$ cat config.mk
export PLATFORM = asap7
export DESIGN_NAME = mips_controller
export DESIGN_NICKNAME = d
export VERILOG_FILES = /design/src/rtl/ctrl_pkg.sv /design/src/rtl/mips_controller.sv
export SDC_FILE = /design/constraint.sdc
export NUM_CORES = 1
export LEC_CHECK = 0
export BUFFER_PORTS_ARGS = -buffer_cell BUFx2_ASAP7_75t_R
export CORE_MARGIN = 2
export CORE_UTILIZATION = 58
export CORNER = BC
export DETAILED_ROUTE_END_ITERATION = 7
export PLACE_DENSITY = 0.87
export SLEW_MARGIN = 20
export SYNTH_ARGS = -nofsm -noshare
export SYNTH_HDL_FRONTEND = slang
export SYNTH_SLANG_ARGS = --single-unit
$ cat constraint.sdc
# times in ps, capacitances in fF
create_clock -name clk -period 723 [get_ports clk]
set_clock_uncertainty 10 [all_clocks]
set_input_delay 36.15 -clock clk [delete_from_list [all_inputs] [get_ports clk]]
set_output_delay 36.15 -clock clk [all_outputs]
set_load 2 [all_outputs]
$ cat src/rtl/ctrl_pkg.sv
// Shared definitions for the multicycle MIPS control FSM: state encoding,
// opcode/funct values, ALU op codes and datapath mux select encodings.
package ctrl_pkg;

    typedef enum logic [4:0] {
        FETCH     = 5'd0,
        FETCH_LAT = 5'd1,
        DECODE    = 5'd2,
        R_EXEC    = 5'd3,
        R_WB      = 5'd4,
        JR        = 5'd5,
        I_EXEC    = 5'd6,
        I_WB      = 5'd7,
        BRANCH    = 5'd8,
        JUMP      = 5'd9,
        JAL       = 5'd10,
        MEM_ADDR  = 5'd11,
        LW_RD     = 5'd12,
        LW_WAIT   = 5'd13,
        LW_WB     = 5'd14,
        SW_WR     = 5'd15,
        HALT      = 5'd16
    } state_t;

    // Primary opcodes (IR[31:26])
    localparam logic [5:0] OP_RTYPE  = 6'h00;
    localparam logic [5:0] OP_REGIMM = 6'h01;
    localparam logic [5:0] OP_J      = 6'h02;
    localparam logic [5:0] OP_JAL    = 6'h03;
    localparam logic [5:0] OP_BEQ    = 6'h04;
    localparam logic [5:0] OP_BNE    = 6'h05;
    localparam logic [5:0] OP_BLEZ   = 6'h06;
    localparam logic [5:0] OP_BGTZ   = 6'h07;
    localparam logic [5:0] OP_ADDIU  = 6'h09;
    localparam logic [5:0] OP_SLTI   = 6'h0A;
    localparam logic [5:0] OP_SLTIU  = 6'h0B;
    localparam logic [5:0] OP_ANDI   = 6'h0C;
    localparam logic [5:0] OP_ORI    = 6'h0D;
    localparam logic [5:0] OP_XORI   = 6'h0E;
    localparam logic [5:0] OP_IMM_10 = 6'h10;
    localparam logic [5:0] OP_LW     = 6'h23;
    localparam logic [5:0] OP_SW     = 6'h2B;
    localparam logic [5:0] OP_HALT   = 6'h3F;

    // R-type funct selecting jump-register
    localparam logic [5:0] FUNCT_JR  = 6'h08;

    // ALU control: 6'h00 means "decode funct", this value means plain add
    localparam logic [5:0] ALU_OP_RTYPE = 6'h00;
    localparam logic [5:0] ALU_OP_ADD   = 6'h3E;

    // ALU B-operand select
    localparam logic [1:0] ALU_B_REG     = 2'b00;
    localparam logic [1:0] ALU_B_FOUR    = 2'b01;
    localparam logic [1:0] ALU_B_IMM     = 2'b10;
    localparam logic [1:0] ALU_B_IMM_SH2 = 2'b11;

    // PC next-value select
    localparam logic [1:0] PC_SRC_ALU     = 2'b00;
    localparam logic [1:0] PC_SRC_ALU_OUT = 2'b01;
    localparam logic [1:0] PC_SRC_JUMP    = 2'b10;

    // Logical immediates (andi/ori/xori) zero-extend; everything else sign-extends
    function automatic logic imm_is_signed(input logic [5:0] op);
        return !(op == OP_ANDI || op == OP_ORI || op == OP_XORI);
    endfunction

endpackage

$ cat src/rtl/mips_controller.sv
// Multicycle MIPS control FSM. Only the state and the retired-instruction
// counter are registers; every control output is decoded from the current
// state (plus IR fields and branch_taken where the datapath needs it).
//
// Cycle counts per instruction class, FETCH through the last state:
//   R/I 5, LW 7, SW 5, BRANCH/J/JAL/JR 4, HALT/unknown opcode 3 then stay/retire.
module mips_controller
    import ctrl_pkg::*;
#(
    parameter int CNT_WIDTH = 32
) (
    input  logic                 clk,
    input  logic                 rst,
    input  logic [5:0]           opcode,
    input  logic [5:0]           funct,
    input  logic                 branch_taken,
    output logic                 pc_write_en,
    output logic                 i_or_d,
    output logic                 mem_write,
    output logic                 mem_to_reg,
    output logic                 ir_write,
    output logic                 reg_dst,
    output logic                 reg_write,
    output logic                 alu_src_a,
    output logic                 jump_and_link,
    output logic                 is_signed,
    output logic [1:0]           alu_src_b,
    output logic [1:0]           pc_source,
    output logic [5:0]           alu_op,
    output logic                 halted,
    output logic [CNT_WIDTH-1:0] instr_count,
    output state_t               state_dbg
);

    state_t state;
    state_t state_next;

    assign state_dbg = state;

    // State register and retired-instruction counter; a return to FETCH retires one instruction
    always_ff @(posedge clk or posedge rst) begin
        if (rst) begin
            state       <= FETCH;
            instr_count <= '0;
        end else begin
            state <= state_next;
            if (state_next == FETCH) begin
                instr_count <= instr_count + {{(CNT_WIDTH-1){1'b0}}, 1'b1};
            end
        end
    end

    // Next-state and control decode; IR fields are only trusted from DECODE onward
    always_comb begin
        state_next    = state;
        pc_write_en   = 1'b0;
        i_or_d        = 1'b0;
        mem_write     = 1'b0;
        mem_to_reg    = 1'b0;
        ir_write      = 1'b0;
        reg_dst       = 1'b0;
        reg_write     = 1'b0;
        alu_src_a     = 1'b0;
        jump_and_link = 1'b0;
        is_signed     = 1'b0;
        alu_src_b     = ALU_B_REG;
        pc_source     = PC_SRC_ALU;
        alu_op        = ALU_OP_ADD;
        halted        = 1'b0;

        case (state)
            FETCH: begin
                // Instruction address goes out; memory answers next cycle
                i_or_d     = 1'b0;
                state_next = FETCH_LAT;
            end
            FETCH_LAT: begin
                // Capture IR and advance PC by 4 in the same cycle
                ir_write    = 1'b1;
                alu_src_a   = 1'b0;
                alu_src_b   = ALU_B_FOUR;
                pc_source   = PC_SRC_ALU;
                pc_write_en = 1'b1;
                state_next  = DECODE;
            end
            DECODE: begin
                // Precompute branch target; for JAL the ALU produces the link address instead
                alu_src_a = 1'b0;
                alu_src_b = (opcode == OP_JAL) ? ALU_B_FOUR : ALU_B_IMM_SH2;
                case (opcode)
                    OP_RTYPE:  state_next = (funct == FUNCT_JR) ? JR : R_EXEC;
                    OP_J:      state_next = JUMP;
                    OP_JAL:    state_next = JAL;
                    OP_REGIMM, OP_BEQ, OP_BNE, OP_BLEZ, OP_BGTZ:
                               state_next = BRANCH;
                    OP_ADDIU, OP_SLTI, OP_SLTIU, OP_ANDI, OP_ORI, OP_XORI, OP_IMM_10:
                               state_next = I_EXEC;
                    OP_LW, OP_SW:
                               state_next = MEM_ADDR;
                    OP_HALT:   state_next = HALT;
                    default:   state_next = FETCH;
                endcase
            end
            R_EXEC: begin
                alu_src_a  = 1'b1;
                alu_src_b  = ALU_B_REG;
                alu_op     = ALU_OP_RTYPE;
                state_next = R_WB;
            end
            R_WB: begin
                reg_dst    = 1'b1;
                mem_to_reg = 1'b0;
                reg_write  = 1'b1;
                alu_op     = ALU_OP_RTYPE;
                state_next = FETCH;
            end
            JR: begin
                // ALU control passes rs through for funct 08
                alu_src_a   = 1'b1;
                alu_src_b   = ALU_B_REG;
                alu_op      = ALU_OP_RTYPE;
                pc_source   = PC_SRC_ALU;
                pc_write_en = 1'b1;
                state_next  = FETCH;
            end
            I_EXEC: begin
                alu_src_a  = 1'b1;
                alu_src_b  = ALU_B_IMM;
                alu_op     = opcode;
                is_signed  = imm_is_signed(opcode);
                state_next = I_WB;
            end
            I_WB: begin
                reg_dst    = 1'b0;
                mem_to_reg = 1'b0;
                reg_write  = 1'b1;
                alu_op     = opcode;
                is_signed  = imm_is_signed(opcode);
                state_next = FETCH;
            end
            BRANCH: begin
                // Compare rs/rt; target was parked in ALU_OUT during DECODE
                alu_src_a   = 1'b1;
                alu_src_b   = ALU_B_REG;
                alu_op      = opcode;
                pc_source   = PC_SRC_ALU_OUT;
                pc_write_en = branch_taken;
                state_next  = FETCH;
            end
            JUMP: begin
                pc_source   = PC_SRC_JUMP;
                pc_write_en = 1'b1;
                state_next  = FETCH;
            end
            JAL: begin
                jump_and_link = 1'b1;
                reg_write     = 1'b1;
                mem_to_reg    = 1'b0;
                pc_source     = PC_SRC_JUMP;
                pc_write_en   = 1'b1;
                state_next    = FETCH;
            end
            MEM_ADDR: begin
                alu_src_a  = 1'b1;
                alu_src_b  = ALU_B_IMM;
                is_signed  = 1'b1;
                state_next = (opcode == OP_SW) ? SW_WR : LW_RD;
            end
            LW_RD: begin
                i_or_d     = 1'b1;
                state_next = LW_WAIT;
            end
            LW_WAIT: begin
                // Synchronous memory: read data lands at the end of this cycle
                i_or_d     = 1'b1;
                state_next = LW_WB;
            end
            LW_WB: begin
                reg_dst    = 1'b0;
                mem_to_reg = 1'b1;
                reg_write  = 1'b1;
                state_next = FETCH;
            end
            SW_WR: begin
                i_or_d     = 1'b1;
                mem_write  = 1'b1;
                state_next = FETCH;
            end
            HALT: begin
                halted     = 1'b1;
                state_next = HALT;
            end
            default: begin
                state_next = FETCH;
            end
        endcase
    end

endmodule

==> metrics.yaml, run 1 <==
run_status:
  outcome: "finished clean"
sta:
  period_minus_slack_ps: 368
  rsz0062_at_grt: "false"
  fin_ws_ps: 355
  fin_crit_sh_pct: 50.8
  setup_viol: 0
  worstMarginPinSlew_ps: 234
  slew_headroom_pct: 26.8
  finalHoldViolations: 0
  slew_viol_final: 0
  holdWs_ps: 15.3
  fmax_mhz: 2720
  tns_ps: 0
layout:
  fin_area_um2: 43.4
  final_cell_mix: "BUFx2, INVx1, DFFASRHQNx1, TIEHIx1, OR3x1"
  layout_commonest_cell: "BUFx2"
  stdcell_count: 423
  final_util_pct: 73.9
  drive_gt1_share_pct: 39.8
  fillers: 323
  multi_input_area_um2: 17.8
  register_area_um2: 14.0
  nNetsFinal: 381
  antenna_cells: 0
  syn2layout_area_growth_pct: 22.2
setup_path:
  cp_data_required_time_ps: 740
  cp-end-kind: "flip-flop"
  arrival_ps: 384
  rr_worst_depth: 8
  cp_slowest_stage_delay_ps: 85
  slowest_stage: "DFFASRHQNx1"
  rr_endpoint: "instr_count[27]"
  ff2ff_setup_slack_ps: 355
  crit_type: "flip-flop to flip-flop"
  critical-path-top-delay-family: "simple AND/OR/NAND/NOR gates"
  worst_setup_path_start_kind: "flip-flop"
  path_cells: "NOR2x2, AO22x2, OA21x2, AO221x2, OR5x2, OR3x2, OR3x1, XNOR2x2"
  r2r-start: "state_dbg[1]"
  path_buf_inv: 0
  crit_fanout: 22
power_and_ir_drop:
  p_per_area_nw_per_um2: 8760
  pwr-share-clk_pct: 14.5
  swShare_pct: 39.6
  internal-power_mw: 0.230
  combPwrFrac_pct: 53.1
  p_seq_share_pct: 32.5
  power.total_mw: 0.381
  total_leakage_power_nw: 25.1
  p_sw_mw: 0.151
  ir_drop_mv: 1.67
synthesis:
  syn-mean-instance-area_um2: 0.135
  ys_ff_latch: 37
  synth_area_um2: 35.6
  synth.distinct_cells: 36
  syn_inst: 263
  synth_flop_cell: "DFFASRHQNx1"
  async_reset_ff_share_pct: 100
  seq_area_frac_synth_pct: 39.4
  yosys_warnings: 1
placed_design:
  dp.cells: 415
  io_buffers: 72
  placed_area_um2: 42.5
  dp_worst_setup_slack_ps: 364
  place_congestion: 0.566
  dpl.hpwl_um: 599
flow_run:
  maxCapViolCount: 0
global_route:
  grt_overflow: 0
  first_global_vias: 2493
  grt_use_total_pct: 6.50
  grt_max_degree: 38
  grt_pass1_wl_mm: 1.21
floorplanning:
  core_area_um2: 58.8
  io_pins: 73
  rows: 28
  initial_core_util_pct: 60.5
  die_w_um: 11.8
  dieArea_um2: 140
  die_y_um: 11.8
detailed_routing:
  post-route-drc-count: 0
  first_pass_iters: 4
  vias: 2718
  ant_nets: 0
  wl_per_cell_um: 1.73
  routed_wl_um: 733
  vias_per_cell: 6.43
  drt_iter0_markers: 123
cts:
  clkTransAtPathRegs_ps: 24
  numCtsBuffers: 5
  cts_sinks: 37
  cts_tree: "built"
  ctsLongestPathBuffers: 2
  cts_setup_buffers: 0
  htreeDepth: 2
  ctsResizeCount: 0
  cts_hold_buf: 0
  cts-root-buf: "BUFx2"
  clock_latency_ps: 39
min_path:
  whs_path_depth: 3
  worstHoldEndpoint: "state_dbg[2]"
  hold_path_class: "input pin to flip-flop"
  min_from: "funct[3]"
-- cell usage after synthesis (all sizes together), types with 6 or more instances --
library cell	n	area, um^2
AO21	13	1.14
DFFASRHQN	37	14.0
OR2	6	0.525
OR4	11	1.12
AND4	9	0.933
AND3	16	1.41
OA21	10	1.02
OR3	25	2.20
XNOR2	23	3.76
BUF	12	1.47
INV	48	2.22
AND2	18	1.57
OAI21	11	1.28
-- power groups by stage --
stage	Combinational (mW)	Sequential, mW	Clock, mW
3_5_place_dp	0.203	0.125	0
5_1_grt	0.212	0.125	0.0570
2_1_floorplan	0.168	0.112	0
4_1_cts	0.204	0.123	0.0550
3_3_place_gp	0.202	0.125	0
6_report	0.202	0.124	0.0551
-- kinds of logic after synthesis --
group	after synthesis	synth area share [%]
AND/OR/NAND/NOR	95	25.1
buffers and inverters	60	10.4
AO/OA/AOI/OAI	46	13.9
flip-flops	37	39.4
XOR/XNOR	24	11.0
other	1	0.123
-- metal layers --
metal / global-route usage [%] / wire, um / vias to the layer above
M1: - / - / 1045
M2: 13.8 / 251 / 1452
M3: 12.5 / 352 / 180
M4: 3.44 / 91 / 41
M5: 2.20 / 37 / 0
M6: 0 / 0 / 0
M7: 0 / 0 / -
-- sequential cells by signal (all words and copies together) (netlist names) --
| register | flops |
|---|---|
| state_dbg | 5 |
| instr_count | 32 |
-- layout make-up --
type / count / share of cell area (%)
tie: 37 / 3.72
multi-input combinational: 165 / 41.0
sequential: 37 / 32.3
tap: 56 / 3.76
timing repair buffer: 72 / 12.1
inverter: 48 / 5.10
clock buffer: 8 / 2.08
-- worst max path at each step --
stage,start,to,slack [ps],depth (start not counted)
6_report,state_dbg[1],instr_count[27],355,8
5_1_grt,state_dbg[1],instr_count[21],349,8
4_1_cts,state_dbg[1],instr_count[27],361,8
3_5_place_dp,state_dbg[1],instr_count[27],364,8
3_3_place_gp,state_dbg[1],instr_count[27],367,8
2_1_floorplan,state_dbg[0],instr_count[31],422,9
-- worst reg2reg max path: stages, from the launching register on --
cell and delay (ps):
DFFASRHQNx1 85, NOR2x2 30, AO22x2 28, OA21x2 17, AO221x2 26, OR5x2 47, OR3x2 52, OR3x1 39
XNOR2x2 22
(Power assumes the default switching activity.)
==> run 2: changes to the inputs <==
Settings changed: CORE_UTILIZATION 58 to 54, PLACE_DENSITY 0.87 to 0.82.
Clock period 723 ps to 380 ps, I/O delays scaled along.
==> run 2 against run 1 <==
Sequential share of layout area is 0.37 points lower. Non-clock buffer count increased by 7. Core utilization decreased by 4.1 points. Clock power grew 72%. Combinational power rose by 100%. Sequential cell count stayed put. Global-route usage shrank 0.31 points. Hold slack got worse by 13 ps. Cell count up 2.1%. Via count rose by 2.5%. Maximum frequency is 2.9% higher. Critical endpoint is now instr_count[18]. Largest cell class unchanged.
==> metrics.yaml, run 2 (synthesized netlist as in run 1, its figures left out) <==
run_status:
  outcome: "finished clean"
layout:
  register_area_um2: 14.0  # unchanged
  layout_commonest_cell: "BUFx2"
  syn2layout_area_growth_pct: 23.6
  multi_input_area_um2: 17.8  # unchanged
  stdcell_count: 432  # +2.1%
  final_util_pct: 69.8  # -4.1 points
  fin_area_um2: 44.0  # +1.2%
  antenna_cells: 0  # unchanged
  largest-register: "instr_count"
  largest_reg_flops: 32  # unchanged
  nNetsFinal: 388  # +1.8%
  drive_gt1_share_pct: 40.9  # +1.1 points
  fillers: 361  # +12%
  final_cell_mix: "BUFx2, INVx1, DFFASRHQNx1, TIEHIx1, OR3x1"
sta:
  slew_viol_final: 0  # unchanged
  fin_ws_ps: 22.6  # -333 ps
  tns_ps: 0  # unchanged
  fin_crit_sh_pct: 94.1  # +43 points
  fmax_mhz: 2800  # +2.9%
  setup_viol: 0  # unchanged
  rsz0062_at_grt: "false"
  worstMarginPinSlew_ps: 231  # -3.55 ps
  finalHoldViolations: 0  # unchanged
  period_minus_slack_ps: 357  # -10.2 ps
  holdWs_ps: 2.70  # -12.6 ps
  slew_headroom_pct: 27.9  # +1.1 points
floorplanning:
  die_y_um: 12.1  # +2.4%
  core_area_um2: 63.0  # +7.2%
  rows: 29  # +3.6%
  io_pins: 73  # unchanged
  dieArea_um2: 147  # +4.9%
  die_w_um: 12.1  # +2.4%
  initial_core_util_pct: 56.4  # -4.0 points
cts:
  cts_sinks: 37  # unchanged
  ctsLongestPathBuffers: 2  # unchanged
  clock_latency_ps: 40  # about the same
  htreeDepth: 2  # unchanged
  cts-root-buf: "BUFx2"
  cts_setup_buffers: 0  # unchanged
  numCtsBuffers: 5  # unchanged
  ctsResizeCount: 0  # unchanged
  cts_tree: "built"
  clkTransAtPathRegs_ps: 28  # +4 ps
setup_path:
  arrival_ps: 375  # -9 ps
  cp-end-kind: "flip-flop"
  worst_setup_path_start_kind: "flip-flop"
  crit_type: "flip-flop to flip-flop"
  critical-path-top-delay-family: "simple AND/OR/NAND/NOR gates"
  cp_slowest_stage_delay_ps: 68  # -18 ps
  path_buf_inv: 1  # +1
  crit_fanout: 22  # unchanged
  slowest_stage: "DFFASRHQNx1"
  path_cells: "AND2x2, AND4x2, AND4x1, BUFx2, AO221x2, OR5x2, OR3x2, OR3x1, XNOR2x2"
  cp_data_required_time_ps: 398  # -342 ps
  ff2ff_setup_slack_ps: 23  # -333 ps
detailed_routing:
  wl_m2_um: 257  # +2.4%
  dr_wl_m4_um: 84  # -7.7%
  ant_nets: 0  # unchanged
  vias: 2785  # +2.5%
  routed_wl_um: 753  # +2.7%
  drt_iter0_markers: 91  # -26%
  wl_per_cell_um: 1.74  # +0.59%
  vias_per_cell: 6.45  # +0.33%
  wl_m3_um: 369  # +4.8%
  post-route-drc-count: 0  # unchanged
  first_pass_iters: 3  # -1
global_route:
  grt_pass1_wl_mm: 1.23  # +1.7%
  grt_use_total_pct: 6.19  # -0.31 points
  first_global_vias: 2532  # +1.6%
  grt_max_degree: 38  # unchanged
  grt_overflow: 0  # unchanged
power_and_ir_drop:
  ir_drop_mv: 4.75  # +180%
  pwr-share-clk_pct: 13.2  # -1.3 points
  p_sw_mw: 0.292  # +94%
  swShare_pct: 40.7  # +1.1 points
  internal-power_mw: 0.426  # +85%
  p_seq_share_pct: 30.5  # -2.0 points
  p_per_area_nw_per_um2: 16300  # +86%
  power.total_mw: 0.718  # +89%
  combPwrFrac_pct: 56.3  # +3.2 points
  total_leakage_power_nw: 25.5  # +1.7%
placed_design:
  dp.cells: 420  # +1.2%
  dpl.hpwl_um: 609  # +1.6%
  placed_area_um2: 42.9  # +0.75%
  io_buffers: 72  # unchanged
  place_congestion: 0.577  # +2.0%
  dp_worst_setup_slack_ps: 38.1  # -326 ps
flow_run:
  maxCapViolCount: 0  # unchanged
min_path:
  hold_path_class: "input pin to flip-flop"
==> run 2: final timing paths <==
path,startpoint,endpoint,cells after the start
max,state_dbg[3],instr_count[18],9
min,opcode[5],state_dbg[2],3
max reg2reg,state_dbg[3],instr_count[18],9
min reg2reg,instr_count[31],instr_count[31],2
max in group asynchronous,rst,instr_count[16],2
min in group asynchronous,rst,instr_count[24],2
==> run 2: timing repair <==
action,CTS,global route
hold endpoints to repair,3,0
hold buffers,4,0
setup endpoints to repair,0,0
==> run 2: worst reg2reg max path, delay by kind of cell (launching register included) <==
kind | cells | stage delay [ps]
AND/OR/NAND/NOR | 6 | 208
flip-flops | 1 | 68
AO/OA/AOI/OAI | 1 | 24
XOR/XNOR | 1 | 23
buffers and inverters | 1 | 13
==> run 2: metal layers <==
metal | GRT usage, % | part of all wire [%] | vias to the layer above
M7 | 0 | 0 | -
M6 | 0 | 0 | 0
M5 | 2.26 | 5.6 | 0
M4 | 2.28 | 11 | 50
M3 | 12.2 | 49 | 215
M2 | 13.4 | 34 | 1461
M1 | - | - | 1059
==> run 2: final cells by class <==
cell class	instances	area share, %
multi-input cells	165	40.5
flip-flops and latches	37	31.9
repair buffers	79	13.2
inverters	48	5.04
well taps	58	3.85
tie cells	37	3.68
clock buffers	6	1.36
clock inverters	2	0.464
==> run 2: power groups by stage <==
stage | Sequential [mW] | Clock, mW | Combinational [mW]
2_1_floorplan | 0.213 | 0 | 0.319
3_3_place_gp | 0.222 | 0 | 0.404
3_5_place_dp | 0.223 | 0 | 0.407
4_1_cts | 0.219 | 0.0957 | 0.408
5_1_grt | 0.222 | 0.101 | 0.425
6_report | 0.219 | 0.0948 | 0.404
==> run 3: changes to the inputs <==
Settings changed: CORE_UTILIZATION 54 to 50, PLACE_DENSITY 0.82 to 0.77.
==> run 3 against run 2 <==
Design area barely moved. Clock-buffer cell count did not move. Sequential share of layout area barely moved. Sequential power barely moved. Combinational power rose by 1%. Critical path depth fell by 1. Wire length fell by 2.0%. Cell count rose by 0.23%. Global-route usage fell by 0.23 points. Largest power group unchanged.
==> metrics.yaml, run 3 (synthesized netlist as in run 1, its figures left out) <==
sta:
  slew_headroom_pct: 27.2  # -0.70 points
  rsz0062_at_grt: "false"
  fmax_mhz: 2990  # +6.9%
  worstMarginPinSlew_ps: 233  # +2.24 ps
  holdWs_ps: 2.11  # -0.588 ps
  setup_viol: 0  # unchanged
  finalHoldViolations: 0  # unchanged
  tns_ps: 0  # unchanged
  fin_crit_sh_pct: 88.0  # -6.1 points
  period_minus_slack_ps: 334  # -23.0 ps
  slew_viol_final: 0  # unchanged
layout:
  final_cell_mix: "BUFx2, INVx1, DFFASRHQNx1, TIEHIx1, OR3x1"
  layout_commonest_cell: "BUFx2"
  largest_reg_flops: 32  # unchanged
  fillers: 406  # +12%
  drive_gt1_share_pct: 40.8  # -0.16 points
  register_area_um2: 14.0  # unchanged
  nNetsFinal: 389  # +0.26%
  syn2layout_area_growth_pct: 23.5  # about the same
  multi_input_area_um2: 17.8  # unchanged
  antenna_cells: 0  # unchanged
  largest-register: "instr_count"
cts:
  htreeDepth: 2  # unchanged
  ctsLongestPathBuffers: 2  # unchanged
  numCtsBuffers: 5  # unchanged
  cts_setup_buffers: 0  # unchanged
  clock_latency_ps: 37  # -3 ps
  cts_hold_buf: 2  # -2
  clkTransAtPathRegs_ps: 22  # -6 ps
  cts-root-buf: "BUFx2"
  cts_sinks: 37  # unchanged
  ctsResizeCount: 0  # unchanged
  cts_tree: "built"
min_path:
  hold_path_class: "input pin to flip-flop"
  min_from: "opcode[3]"
setup_path:
  startpoint: "state_dbg[3]"
  path_cells: "AND2x2, AND4x2, AND3x1, OR4x1, OR5x2, OR3x2, OR3x1, XNOR2x2"
  crit_fanout: 22  # unchanged
  cp_slowest_stage_delay_ps: 61  # -7 ps
  r2r-start: "state_dbg[3]"
  path_buf_inv: 0  # -1
  cp_data_required_time_ps: 395  # -3 ps
  arrival_ps: 349  # -26 ps
  slowest_stage: "DFFASRHQNx1"
  worst_setup_path_start_kind: "flip-flop"
  critical-path-top-delay-family: "simple AND/OR/NAND/NOR gates"
  cp-end-kind: "flip-flop"
  crit_type: "flip-flop to flip-flop"
power_and_ir_drop:
  ir_drop_mv: 4.02  # -15%
  p_sw_mw: 0.283  # -3.1%
  pwr-share-clk_pct: 11.3  # -1.9 points
  total_leakage_power_nw: 25.6  # +0.24%
  internal-power_mw: 0.425  # -0.24%
  combPwrFrac_pct: 58.0  # +1.7 points
  p_per_area_nw_per_um2: 16100  # -1.4%
  swShare_pct: 40.0  # -0.71 points
  p_seq_share_pct: 30.7  # +0.2 points
placed_design:
  io_buffers: 72  # unchanged
  dpl.hpwl_um: 608  # about the same
  place_congestion: 0.574  # -0.50%
detailed_routing:
  routed_wl_um: 738  # -2.0%
  ant_nets: 0  # unchanged
  wl_per_cell_um: 1.70  # -2.2%
  first_pass_iters: 4  # +1
  post-route-drc-count: 0  # unchanged
  drt_iter0_markers: 67  # -26%
  vias: 2713  # -2.6%
  vias_per_cell: 6.27  # -2.8%
floorplanning:
  die_w_um: 12.4  # +2.6%
  initial_core_util_pct: 52.5  # -4.0 points
  dieArea_um2: 155  # +5.3%
  rows: 30  # +3.4%
  io_pins: 73  # unchanged
  core_area_um2: 67.8  # +7.6%
  die_y_um: 12.4  # +2.6%
flow_run:
  maxCapViolCount: 0  # unchanged
run_status:
  outcome: "finished clean"
global_route:
  grt_overflow: 0  # unchanged
  grt_pass1_wl_mm: 1.22  # -0.33%
  grt_max_degree: 38  # unchanged
  grt_use_total_pct: 5.95  # -0.23 points
  first_global_vias: 2521  # -0.43%
## run 3: power by group through the flow
| stage | registers [mW] | clock network, mW | logic (mW) |
|---|---|---|---|
| 5_1_grt | 0.220 | 0.0849 | 0.432 |
| 3_3_place_gp | 0.221 | 0 | 0.410 |
| 2_1_floorplan | 0.213 | 0 | 0.319 |
| 6_report | 0.218 | 0.0799 | 0.410 |
| 4_1_cts | 0.218 | 0.0811 | 0.414 |
| 3_5_place_dp | 0.222 | 0 | 0.413 |
## run 3: routing by layer
metal	vias up	track usage (%)	routed length, um
M7	-	0	0
M6	0	0	0
M5	0	2.01	42
M4	48	2.35	75
M3	182	11.5	345
M2	1424	13.3	274
M1	1059	-	-
## run 3: final cells by class
| class | instances | share of cell area (%) |
|---|---|---|
| Sequential cell | 37 | 31.9 |
| Multi-Input combinational cell | 165 | 40.5 |
| Tie cell | 37 | 3.68 |
| Tap cell | 60 | 3.98 |
| Timing Repair Buffer | 80 | 13.5 |
| Clock buffer | 6 | 1.36 |
| Inverter | 48 | 5.04 |
## run 3: path summary, 6_finish.rpt
check,end,slack [ps],depth (start not counted)
setup / recovery,instr_count[27],46,8
hold / removal,state_dbg[4],2,3
setup reg to reg,instr_count[27],46,8
hold reg to reg,instr_count[31],32,2
max in group asynchronous,instr_count[31],294,2
min in group asynchronous,instr_count[1],23,2
## run 3: worst reg2reg max path, stage by stage, from the launching register on
cell and delay [ps]:
DFFASRHQNx1 61, AND2x2 29, AND4x2 22, AND3x1 15
OR4x1 28, OR5x2 47, OR3x2 54, OR3x1 35
XNOR2x2 22
## run 3: through the flow
| step | instances | area (um^2) | power [mW] | utilization [%] | worst slack (ps) |
|---|---|---|---|---|---|
| 6_report | 433 | 43.9 | 0.708 | 64.8 | 45.6 |
| 3_3_place_gp | 425 | 43.2 | 0.631 | 63.7 | 53.9 |
| 4_1_cts | 433 | 43.9 | 0.713 | 64.8 | 47.0 |
| 2_1_floorplan | 299 | 37.1 | 0.532 | - | 79.1 |
| 5_1_grt | 433 | 43.9 | 0.737 | 64.8 | 34.0 |
| 3_5_place_dp | 425 | 43.2 | 0.635 | 63.7 | 50.8 |
